`config.mk`:
```
export PLATFORM = ihp-sg13g2
export DESIGN_NAME = screen_write_arbiter
export DESIGN_NICKNAME = d
export VERILOG_FILES = /design/src/rtl/screen_write_arbiter_pkg.sv /design/src/rtl/screen_write_arbiter_rr_picker.sv /design/src/rtl/screen_write_arbiter.sv
export SDC_FILE = /design/constraint.sdc
export NUM_CORES = 1
export LEC_CHECK = 0
export BUFFER_PORTS_ARGS = -buffer_cell sg13g2_buf_4
export CAP_MARGIN = 40
export CORE_MARGIN = 22
export CORE_UTILIZATION = 43
export CTS_CLUSTER_DIAMETER = 120
export CTS_CLUSTER_SIZE = 7
export DETAILED_ROUTE_END_ITERATION = 8
export PLACE_DENSITY = 0.71
export SLEW_MARGIN = 15
export SYNTH_ARGS = -nofsm -noshare
export SYNTH_HDL_FRONTEND = slang
export SYNTH_SLANG_ARGS = --single-unit
export TNS_END_PERCENT = 50
```
`constraint.sdc`:
```
create_clock -name clk -period 1.6 [get_ports clk]
set_clock_uncertainty 0.2 [all_clocks]
set_input_delay 0 -clock clk [delete_from_list [all_inputs] [get_ports clk]]
set_output_delay 0 -clock clk [all_outputs]
set_load 0.02 [all_outputs]
```
`src/rtl/screen_write_arbiter_pkg.sv`:
```
// Shared screen types for the screen-buffer write path: pixel position,
// colour index, arbiter state encoding and a small wrap-around helper.
package screen_write_arbiter_pkg;

    localparam int SCREEN_ROWS = 480;
    localparam int SCREEN_COLS = 640;
    localparam int ROW_W       = 9;
    localparam int COL_W       = 10;

    typedef struct packed {
        logic [ROW_W-1:0] row;
        logic [COL_W-1:0] col;
    } position;

    localparam int POS_W = $bits(position);

    typedef logic [2:0] color_t;

    localparam int COLOR_W = $bits(color_t);

    typedef enum logic {
        IDLE  = 1'b0,
        GRANT = 1'b1
    } arb_state_t;

    // Increment with explicit wrap, so the modulus need not be a power of two.
    function automatic int wrap_inc(input int ptr, input int modulus);
        return (ptr + 1 >= modulus) ? 0 : ptr + 1;
    endfunction

endpackage

```
`src/rtl/screen_write_arbiter_rr_picker.sv`:
```
// Combinational round-robin picker: finds the first set bit of 'valid'
// searching upward from 'ptr' with wrap-around. Reusable for any shared port.
module rr_picker #(
    parameter int NUM_REQ = 3,
    parameter int IDX_W   = $clog2(NUM_REQ)
) (
    input  logic [NUM_REQ-1:0] valid,
    input  logic [IDX_W-1:0]   ptr,
    output logic               found,
    output logic [IDX_W-1:0]   winner
);

    logic [NUM_REQ-1:0] rot;

    // Adds an offset to the pointer and wraps at NUM_REQ.
    function automatic logic [IDX_W-1:0] wrap_add(input logic [IDX_W-1:0] p, input int off);
        int s;
        s = int'(p) + off;
        if (s >= NUM_REQ) s = s - NUM_REQ;
        return IDX_W'(s);
    endfunction

    // Rotate so that bit 0 corresponds to the requester at ptr.
    assign rot = NUM_REQ'({valid, valid} >> ptr);

    // Take the lowest set bit of the rotated vector and map it back.
    always_comb begin
        found  = 1'b0;
        winner = '0;
        for (int i = 0; i < NUM_REQ; i++) begin
            if (!found && rot[i]) begin
                found  = 1'b1;
                winner = wrap_add(ptr, i);
            end
        end
    end

endmodule

```
`src/rtl/screen_write_arbiter.sv`:
```
// Round-robin arbiter with burst locking for the single screen-buffer write
// port. A grant is held until the owner's last beat or MAX_BURST beats, then
// one IDLE bubble precedes the next grant. Writes are registered (1 cycle).
// Optional macro SCREEN_ARB_BOUNDS_CHECK_EN: off-screen beats are accepted
// but not written, and raise the sticky oob_err output.
module screen_write_arbiter
    import screen_write_arbiter_pkg::*;
#(
    parameter int NUM_REQ   = 3,
    parameter int MAX_BURST = 64
) (
    input  logic                         clk,
    input  logic                         rst,
    input  logic [NUM_REQ-1:0]           req_valid,
    input  logic [NUM_REQ-1:0]           req_last,
    input  logic [NUM_REQ*POS_W-1:0]     req_pos,
    input  logic [NUM_REQ*COLOR_W-1:0]   req_data,
    output logic [NUM_REQ-1:0]           req_ready,
    output logic [POS_W-1:0]             write_pos,
    output logic [COLOR_W-1:0]           write_data,
    output logic                         write_en,
    output logic [$clog2(NUM_REQ)-1:0]   grant_id,
    output logic                         busy
`ifdef SCREEN_ARB_BOUNDS_CHECK_EN
    ,
    output logic                         oob_err
`endif
);

    localparam int IDX_W = $clog2(NUM_REQ);
    localparam int CNT_W = $clog2(MAX_BURST + 1);

    arb_state_t       state, state_next;
    logic [IDX_W-1:0] grant_next, rr_ptr, rr_next, winner;
    logic [CNT_W-1:0] beat_cnt, cnt_next, cnt_inc;
    logic             found, cur_valid, cur_last, xfer, burst_done, in_bounds;
    position          cur_pos;
    color_t           cur_data;

    logic             wr_en_p1;
    position          wr_pos_p1;
    color_t           wr_data_p1;

    rr_picker #(.NUM_REQ(NUM_REQ), .IDX_W(IDX_W)) u_picker (
        .valid  (req_valid),
        .ptr    (rr_ptr),
        .found  (found),
        .winner (winner)
    );

    // Route the current owner's beat onto a single internal lane.
    always_comb begin
        cur_valid = 1'b0;
        cur_last  = 1'b0;
        cur_pos   = '0;
        cur_data  = '0;
        for (int i = 0; i < NUM_REQ; i++) begin
            if (grant_id == IDX_W'(i)) begin
                cur_valid = req_valid[i];
                cur_last  = req_last[i];
                cur_pos   = req_pos[i*POS_W +: POS_W];
                cur_data  = req_data[i*COLOR_W +: COLOR_W];
            end
        end
    end

    assign cnt_inc = beat_cnt + CNT_W'(1);

`ifdef SCREEN_ARB_BOUNDS_CHECK_EN
    assign in_bounds = (int'(cur_pos.row) < SCREEN_ROWS) && (int'(cur_pos.col) < SCREEN_COLS);
`else
    assign in_bounds = 1'b1;
`endif

    // Next-state, grant bookkeeping and ready decode.
    always_comb begin
        state_next = state;
        grant_next = grant_id;
        rr_next    = rr_ptr;
        cnt_next   = beat_cnt;
        req_ready  = '0;
        xfer       = 1'b0;
        burst_done = 1'b0;
        case (state)
            IDLE: begin
                if (found) begin
                    grant_next = winner;
                    state_next = GRANT;
                end
            end
            GRANT: begin
                for (int i = 0; i < NUM_REQ; i++) begin
                    req_ready[i] = (grant_id == IDX_W'(i));
                end
                xfer = cur_valid;
                if (xfer) begin
                    cnt_next = cnt_inc;
                    // A forced release at MAX_BURST loses nothing: the owner
                    // keeps valid high and resumes after re-arbitration.
                    if (cur_last || (cnt_inc == CNT_W'(MAX_BURST))) begin
                        burst_done = 1'b1;
                        state_next = IDLE;
                        rr_next    = IDX_W'(wrap_inc(int'(grant_id), NUM_REQ));
                        cnt_next   = '0;
                    end
                end
            end
        endcase
    end

    // Arbiter control registers; a burst in flight at reset is abandoned.
    always_ff @(posedge clk or posedge rst) begin
        if (rst) begin
            state    <= IDLE;
            grant_id <= '0;
            rr_ptr   <= '0;
            beat_cnt <= '0;
        end else begin
            state    <= state_next;
            grant_id <= grant_next;
            rr_ptr   <= rr_next;
            beat_cnt <= cnt_next;
        end
    end

    // Write stage: position/colour hold their last value between writes.
    always_ff @(posedge clk or posedge rst) begin
        if (rst) begin
            wr_en_p1   <= 1'b0;
            wr_pos_p1  <= '0;
            wr_data_p1 <= '0;
        end else begin
            wr_en_p1 <= xfer && in_bounds;
            if (xfer && in_bounds) begin
                wr_pos_p1  <= cur_pos;
                wr_data_p1 <= cur_data;
            end
        end
    end

`ifdef SCREEN_ARB_BOUNDS_CHECK_EN
    // Sticky flag for any accepted off-screen beat; only rst clears it.
    always_ff @(posedge clk or posedge rst) begin
        if (rst) begin
            oob_err <= 1'b0;
        end else if (xfer && !in_bounds) begin
            oob_err <= 1'b1;
        end
    end
`endif

    assign write_en   = wr_en_p1;
    assign write_pos  = wr_pos_p1;
    assign write_data = wr_data_p1;
    assign busy       = (state == GRANT);

    logic unused_ok;
    assign unused_ok = burst_done;

endmodule

```
==> results.md, run 1 <==
* Mapped Nets at 290
* Critical path type: register to register
* Final worst slack at 56.6 ps
* Global Route Metal3 Usage at 0.116
* Busiest grt layer: Metal2
* Slew HR at 0.884
* Top FF cell, synth: dfrbpq_1
* Metal2 usage at 0.299
* Setup total negative slack at 0 ps
* Die width at 136 um
* Total power at 4730 uW
* Synth Area per Inst at 16.8 um2
* Root Driver: buf_4
* DR vias/cell at 6.10
* Synthesized area at 0.00363 mm2
* Post-layout instance area at 0.00656 mm2
* Share of layout cells above drive strength 1 at 0.278
* Slew @ Worst Pin at 291 ps
* Filler cells at 316
* Share of the synthesized area in the top cell type at 0.472
* Crit path from: grant_id[1]
* Wl on Metal2 at ~7300 um
* #FFs+latches synth at 35
* Max-fanout violation count at 0
* Most common cell after layout, fill and taps aside: buf_4
* First-pass GRT wire length at 18900 um
* Maxcap violations at 0
* TAP cells at 0
* CTS tree: done
* CP startpoint kind: register
* Vias in the first global route at ~2600
* Metal4 wire length at between 800 and 900 um
* IO Port Bufs at 102
* Path category of the worst min-delay check: register to register
* Clock latency on the worst-skew pair at 220 ps
* Critical Path Fanout Max at 6
* Yosys top cell by area: dfrbpq_1
* Die Ht at 136 um
* WP data arrival at 1440 ps
* Initial antenna violation count at 0
* Final Cycle Share at 0.965
* Wire length on Metal3 at 4400 um
* Largest net degree at the start of global routing at 9
* Netlist cell types at 20
* H-tree depth at 3
* DRC Markers at 0
* Setup Fix Bufs, Post-CTS at 0
* FF/Latch Area at 0.00172 mm2
* Ranking of synthesized cells by area: dfrbpq_1 (47%), mux2_1 (14%), a21oi_1 (12%), a22oi_1 (7.2%), o21ai_1 (2.7%)
* Row cnt at 24
* GRT Residual Overflow at 0
* IO Count at 103
* Critical Path End Type: register
* Max-slew violations at 0
* Area grow syn2layout at 80.6%
* Die ar. at 0.0185 mm2
* Drt wl/cell at 29.8 um
* Post-place instance area at between 0.005 and 0.006 mm2
* Synth warn at 1
* Antenna viol nets, final at 0
* Initial DRC Count at 178
* Final nets at 492
* Syn Inst Count at 216
* Post-place setup slack at about 160 ps
* Finished Core Util at 0.789
* Max IR drop VDD at 11.9 mV
* Worst EP required at 1500 ps
* Multi-input logic area at roughly 0.0017 mm2
* GR Metal4 Demand/Resource at 0.00316
* Register area share after synthesis at 0.472
* Clock Sinks at 35
* RSZ-0062 raised after global routing: false
* CTS max path bufs at 2
* Leakage at 0.185 uW
* Fmax at 0.648 GHz
* Hpwl dp at 8450 um
* Cts bufs inserted at 9
* Min-delay src: beat_cnt[6]
* Vias at 2569
* DRT Pass-1 Iters at 4
* Global placement routability congestion at 0.565
* R2R Path Start: grant_id[1]
* Initial core utilization at 0.437
* Routed Wire Length at 12600 um
* Clock-pin transition on the worst setup and hold timing paths at 40 ps
* Ant. Diodes at 0
* Hold Vio Cnt, Final at 0
* Core footprint at just over 0.008 mm2
* Endpoints failing setup at 0
* GRT Total Usage at 0.0981
* P per Cell Area at 721 mW/mm2
* Status: complete, no violations
* Min Tclk post-route at 1540 ps
* Most frequent cells in the layout: buf_4 (112), dlygate4sd3_1 (73), a21oi_1 (48), dfrbpq_1 (34), buf_1 (30)
## area by class of cell
cell class / count / share of cell area
Sequential cell: 35 / 0.262
Clock inverter: 5 / 0.00415
Inverter: 12 / 0.00995
Timing Repair Buffer: 209 / 0.447
Clock buffer: 9 / 0.0199
Multi-Input combinational cell: 151 / 0.258
## what timing repair did
item,4_1_cts,5_1_grt
setup endpoints to repair,0,2
hold buffers,74,0
hold endpoints to repair,29,0
resized for setup,0,2
## layer usage
layer   part of all wire  vias up
Metal1                 -     1243
Metal2              0.58     1211
Metal3              0.35      115
Metal4             0.067        0
Metal5                 0        -
## cells by family after synthesis
family / after synthesis / share of synthesized area
mux: 28 / 0.140
compound gates: 86 / 0.231
buf+inv: 30 / 0.0629
flops: 35 / 0.472
simple gates: 37 / 0.0944
## cell usage after synthesis, types with 2 or more instances
cell,instances
nor3_1,4
buf_2,5
inv_1,12
a21oi_1,48
and4_1,2
a221oi_1,3
nor2_1,8
nand4_1,7
buf_1,11
dfrbpq_1,35
nand3_1,8
mux2_1,28
o21ai_1,11
nand2_1,5
a22oi_1,24
## final timing paths
| check | endpoint | cells past startpoint | slack (ps) |
|---|---|---|---|
| worst max-delay path | write_pos[10] | 5 | 60 |
| worst min-delay path | beat_cnt[6] | 2 | 80 |
| worst max register to register | write_pos[10] | 5 | 60 |
| worst min register to register | beat_cnt[6] | 2 | 80 |
| max in group asynchronous | write_pos[13] | 5 | 540 |
| min in group asynchronous | write_en | 3 | 270 |
## flip-flops by register name (all words and copies together) (netlist names)
register    cells
busy            1
write_pos      19
write_en        1
grant_id        2
write_data      3
beat_cnt        7
rr_ptr          2
## stage by stage
step / cells / hold WS, ps
2_1_floorplan: 216 / -90.1
3_3_place_gp: 334 / -5.33
3_5_place_dp: 334 / -2.79
4_1_cts: 422 / 66.5
5_1_grt: 421 / 92.3
6_report: 421 / 80.4
## critical path, stage by stage, from the launching register on
cell and delay, ps:
dfrbpq_1 250, buf_2 160, mux2_1 190, dlygate4sd3_1 410, a22oi_1 110, a21oi_1 100
## power breakdown
part,switching (uW),internal [uW],total (uW)
Clock,215,215,430
Combinational,1210,1110,2330
Sequential,198,1780,1980
Total,1630,3110,4730
(Power assumes the default switching activity.)
==> run 2: changes to the inputs <==
--- a/config.mk
+++ b/config.mk
@@ -13,6 +13,7 @@
 export CTS_CLUSTER_SIZE = 7
 export DETAILED_ROUTE_END_ITERATION = 8
 export PLACE_DENSITY = 0.71
+export REMOVE_ABC_BUFFERS = 1
 export SLEW_MARGIN = 15
 export SYNTH_ARGS = -nofsm -noshare
 export SYNTH_HDL_FRONTEND = slang
==> results.md, run 2 (synthesis results as in run 1) <==
* Placed Cells at 335 (+0.30%)
* Status: complete, no violations
* Vias at 2454 (-4.5%)
* CTS max path bufs at 2 (unchanged)
* Global placement routability congestion at 0.558 (-1.2%)
* Final nets at 488 (-0.81%)
* Max-fanout violation count at 0 (unchanged)
* CP startpoint kind: register
* R2R depth at 5 (unchanged)
* Wire length on Metal3 at 5110 um (+16%)
* Leakage at 0.187 uW (+0.91%)
* Buffers & Inverters on Critical Path at 2 (unchanged)
* Fin cells at 417 (-0.95%)
* Clock Sinks at 35 (unchanged)
* Core footprint at 0.00832 mm2 (unchanged)
* DRT Pass-1 Iters at 4 (unchanged)
* Critical path depth at 5 (unchanged)
* R2R Path Start: grant_id[1]
* Crit path from: grant_id[1]
* DRC Markers at 0 (unchanged)
* Slew HR at 0.877 (-0.00710)
* Worst path top cell family by delay: buffers and inverters
* DR vias/cell at 5.88 (-3.6%)
* Area grow syn2layout at 78.2%
* P per Cell Area at 737 mW/mm2 (+2.2%)
* Drt wl/cell at 28.9 um (-3.0%)
* First-pass GRT wire length at 18300 um (-3.1%)
* Clock latency on the worst-skew pair at 230 ps (about the same)
* Max FFs per register at 19 (unchanged)
* Critical Path End Type: register
* H-tree depth at 3 (unchanged)
* Max IR drop VDD at 7.14 mV (-40%)
* Antenna viol nets, final at 0 (unchanged)
* Maxcap violations at 0 (unchanged)
* Metal4 wire length at 592 um (-30%)
* Cts bufs inserted at 9 (unchanged)
* Slew @ Worst Pin at 308 ps (+17.8 ps)
* GRT Residual Overflow at 0 (unchanged)
* IO Count at 103 (unchanged)
* WP data arrival at 1420 ps (-20 ps)
* Cell Chain, Critical Path: buf_1, mux2_1, a22oi_1, dlygate4sd3_1, a21oi_1
* Post-layout instance area at 0.00648 mm2 (-1.3%)
* Min Tclk post-route at 1520 ps (-26.4 ps)
* Slowest CP cell: dlygate4sd3_1
* Die Ht at 136 um (unchanged)
* CTS tree: done
* Share of layout cells above drive strength 1 at 0.283 (+0.00506)
* Most frequent cells in the layout: buf_4 (111), dlygate4sd3_1 (67), a21oi_1 (48), dfrbpq_1 (34), buf_1 (31)
* Die ar. at 0.0185 mm2 (unchanged)
* GRT Total Usage at 0.0939 (-0.00418)
* Most common cell after layout, fill and taps aside: buf_4
* Endpoints failing setup at 0 (unchanged)
* TAP cells at 0 (unchanged)
* Hpwl dp at 8120 um (-3.8%)
* Post-place instance area at 0.00521 mm2 (about the same)
* Largest stage delay, worst path at 390 ps (-20 ps)
* Vias in the first global route at 2607 (+2.0%)
* Worst EP required at 1500 ps (about the same)
* Max-slew violations at 0 (unchanged)
* Largest net degree at the start of global routing at 9 (unchanged)
* Initial core utilization at 0.437 (unchanged)
* Filler cells at 326 (+3.2%)
* Final Cycle Share at 0.948 (-0.0165)
* Initial antenna violation count at 0 (unchanged)
* Wl on Metal2 at 6360 um (-13%)
* Critical Path Fanout Max at 7 (+1)
* IO Port Bufs at 102 (unchanged)
* Hold Path Stages at 2 (unchanged)
* Clock-pin transition on the worst setup and hold timing paths at 40 ps (about the same)
* Root Driver: buf_4
* Min-delay src: beat_cnt[6]
* Critical path type: register to register
* Path category of the worst min-delay check: register to register
* Die width at 136 um (unchanged)
* Hold Vio Cnt, Final at 0 (unchanged)
* Ant. Diodes at 0 (unchanged)
* Routed Wire Length at 12100 um (-3.9%)
* Row cnt at 24 (unchanged)
* Initial DRC Count at 223 (+25%)
* RSZ-0062 raised after global routing: false
* Fmax at 0.659 GHz (+1.7%)
run 2: cell types whose count changed in the layout (fill, tap and decap cells not counted):
| cell | delta |
|---|---|
| dlygate4sd3_1 | -6 |
| buf_2 | +2 |
| buf_1 | +1 |
| buf_4 | -1 |
run 2: repair_timing:
| action | CTS | global route |
|---|---|---|
| endpoints found under the setup margin | 0 | 13 |
| setup buffers | 0 | 1 |
| hold buffers | 68 | 0 |
| hold endpoints to repair | 31 | 0 |
| gates resized for setup | 0 | 4 |
run 2: report_power, final:
group | switching (uW) | internal [uW]
logic | 1200 | 1170
clock network | 210 | 215
registers | 203 | 1780
total | 1610 | 3170
run 2: stage by stage:
step | hold slack [ps] | setup TNS [ps] | total power [uW] | utilization | setup WS (ps)
after floorplan | -90.1 | -14210 | 3090 | - | -527
after global placement | -4.58 | 0 | 4050 | 0.626 | 162
after detailed placement | 0.853 | 0 | 4080 | 0.626 | 132
after CTS | 74.9 | 0 | 4740 | 0.779 | 54.1
after global routing | 89.6 | 0 | 5070 | 0.779 | 17.8
final | 75.9 | 0 | 4780 | 0.779 | 83.0
run 2: worst min-delay path: stages (launching register included):
cell and delay, ps:
dfrbpq_1 170, inv_1 40, a21oi_1 30
run 2: area by class of cell:
cell class              count  area, um2  area share
multi-input cells         151       1690       0.261
clock inverters             5       27.2     0.00420
inverters                  12       65.3      0.0101
clock buffers               9        131      0.0202
repair buffers            205       2840       0.439
flip-flops and latches     35       1720       0.265
run 2: routing by layer:
| layer | GRT usage | vias up | part of all wire |
|---|---|---|---|
| Metal5 | 0 | - | 0 |
| Metal4 | 0.00949 | 0 | 0.049 |
| Metal3 | 0.136 | 81 | 0.42 |
| Metal2 | 0.245 | 1138 | 0.53 |
| Metal1 | - | 1235 | - |
run 2: final timing paths:
check	end	slack, ps
worst max-delay path	write_pos[17]	80
worst min-delay path	beat_cnt[6]	80
worst max register to register	write_pos[17]	80
worst min register to register	beat_cnt[6]	80
max in group asynchronous	write_en	540
min in group asynchronous	write_pos[6]	190
==> run 3: changes to the inputs <==
--- a/config.mk
+++ b/config.mk
@@ -13,6 +13,7 @@
 export CTS_CLUSTER_SIZE = 7
 export DETAILED_ROUTE_END_ITERATION = 8
 export PLACE_DENSITY = 0.71
+export RECOVER_POWER = 25
 export REMOVE_ABC_BUFFERS = 1
 export SLEW_MARGIN = 15
 export SYNTH_ARGS = -nofsm -noshare
==> results.md, run 3 (synthesis results as in run 1) <==
* Cell Chain, Critical Path: buf_1, mux2_1, a22oi_1, dlygate4sd3_1, a21oi_1
* Vias in the first global route at 2607 (unchanged)
* Critical path type: register to register
* Slowest CP cell: dlygate4sd3_1
* TAP cells at 0 (unchanged)
* Placed Cells at 335 (unchanged)
* Largest net degree at the start of global routing at 9 (unchanged)
* First-pass GRT wire length at 18300 um (unchanged)
* Min-delay src: beat_cnt[6]
* Antenna viol nets, final at 0 (unchanged)
* Path category of the worst min-delay check: register to register
* Row cnt at 24 (unchanged)
* CTS tree: done
* Routed Wire Length at 12000 um (-0.13%)
* Clock Sinks at 35 (unchanged)
* Largest stage delay, worst path at 390 ps (about the same)
* Worst path top cell family by delay: buffers and inverters
* Clock-pin transition on the worst setup and hold timing paths at 40 ps (about the same)
* Slew @ Worst Pin at 309 ps (+0.910 ps)
* Worst R2R Setup Slack at 80 ps (about the same)
* Leakage at 0.192 uW (+2.7%)
* Max-slew violations at 0 (unchanged)
* Initial DRC Count at 212 (-4.9%)
* Reg2reg end: write_pos[17]
* Hold Path End: beat_cnt[6]
* Maxcap violations at 0 (unchanged)
* CP startpoint kind: register
* Hold Vio Cnt, Final at 0 (unchanged)
* Area grow syn2layout at 73.9%
* Min Tclk post-route at 1520 ps (-0.461 ps)
* GRT Total Usage at 0.0939 (unchanged)
* GRT Residual Overflow at 0 (unchanged)
* DR vias/cell at 5.86 (-0.49%)
* Final Cycle Share at 0.948 (about the same)
* Vias at 2442 (-0.49%)
* Hpwl dp at 8120 um (unchanged)
* P per Cell Area at 727 mW/mm2 (-1.4%)
* Global placement routability congestion at 0.558 (unchanged)
* Final hold slack at 75.9 ps (-0.00460 ps)
* Hold Path Stages at 2 (unchanged)
* Root Driver: buf_4
* R2R Path Start: grant_id[1]
* DRC Markers at 0 (unchanged)
* Total power at 4600 uW (-3.7%)
* Most frequent cells in the layout: buf_4 (89), dlygate4sd3_1 (67), buf_1 (53), a21oi_1 (48), dfrbpq_1 (34)
* Max IR drop VDD at 6.00 mV (-16%)
* IO Port Bufs at 102 (unchanged)
* Worst EP required at 1500 ps (about the same)
* Initial antenna violation count at 0 (unchanged)
* Max-fanout violation count at 0 (unchanged)
* Die ar. at 0.0185 mm2 (unchanged)
* Drt wl/cell at 28.9 um (-0.13%)
* Clock latency on the worst-skew pair at 220 ps (about the same)
* Buffers & Inverters on Critical Path at 2 (unchanged)
* Core footprint at 0.00832 mm2 (unchanged)
* Endpoints failing setup at 0 (unchanged)
* Max FFs per register at 19 (unchanged)
* IO Count at 103 (unchanged)
* Slew HR at 0.877 (about the same)
* Fin cells at 417 (unchanged)
* H-tree depth at 3 (unchanged)
* RSZ-0062 raised after global routing: false
* CTS max path bufs at 2 (unchanged)
* Final nets at 488 (unchanged)
* Filler cells at 340 (+4.3%)
* Share of layout cells above drive strength 1 at 0.228 (-0.0552)
* Critical Path End Type: register
* Initial core utilization at 0.437 (unchanged)
* R2R depth at 5 (unchanged)
* Post-place instance area at 0.00521 mm2 (unchanged)
* Finished Core Util at 0.760 (-0.0185)
* Most common cell after layout, fill and taps aside: buf_4
* Cts bufs inserted at 9 (unchanged)
* WP data arrival at 1420 ps (about the same)
* Post-layout instance area at 0.00632 mm2 (-2.4%)
* Die width at 136 um (unchanged)
* Fmax at 0.659 GHz (about the same)
* Die Ht at 136 um (unchanged)
* Status: complete, no violations
* Critical Path Fanout Max at 7 (unchanged)
* DRT Pass-1 Iters at 4 (unchanged)
* Ant. Diodes at 0 (unchanged)
==> run 3: worst reg2reg max path: cells and delay by family, from the launching register on <==
family,cells,stage delay (ps)
mux,1,200
buf+inv,2,580
compound gates,2,140
flops,1,270
==> run 3: layout make-up <==
cell class / instances / area (um2) / area share
clock buffer: 9 / 131 / 0.0207
clock inverter: 5 / 27.2 / 0.00431
inverter: 12 / 65.3 / 0.0103
multi-input combinational: 151 / 1690 / 0.268
sequential: 35 / 1720 / 0.272
timing repair buffer: 205 / 2690 / 0.426
==> run 3: routing by layer <==
metal	global-route usage	routed length, um	vias to the layer above
Metal2	0.245	6280	1118
Metal4	0.00949	648	0
Metal5	0	0	-
Metal1	-	-	1233
Metal3	0.136	5120	91
==> run 3: how the worst max path moves through the flow <==
stage / endpoint / from / slack [ps] / depth (start not counted)
2_1_floorplan: rr_ptr[1] / grant_id[1] / -530 / 4
3_3_place_gp: write_pos[16] / grant_id[1] / 160 / 6
3_5_place_dp: write_pos[13] / grant_id[1] / 130 / 6
4_1_cts: grant_id[0] / rr_ptr[1] / 50 / 5
5_1_grt: write_data[2] / grant_id[0] / 20 / 5
6_report: write_pos[17] / grant_id[1] / 80 / 5
==> run 3: per-stage QoR <==
stage                     setup slack [ps]  setup TNS, ps
after floorplan                       -527         -14210
final                                 83.4              0
after global placement                 162              0
after detailed placement               132              0
after global routing                  17.8              0
after CTS                             54.1              0
==> run 3: power breakdown <==
part	switching (uW)	total [uW]	internal, uW
Sequential	188	1970	1780
Clock	209	424	215
Combinational	1190	2210	1020
Total	1590	4600	3010
==> run 3: what timing repair did <==
item	in CTS	in global routing
resized for setup	0	4
hold buffers	68	0
setup buffers	0	1
setup endpoints to repair	0	13
hold endpoints to repair	31	0
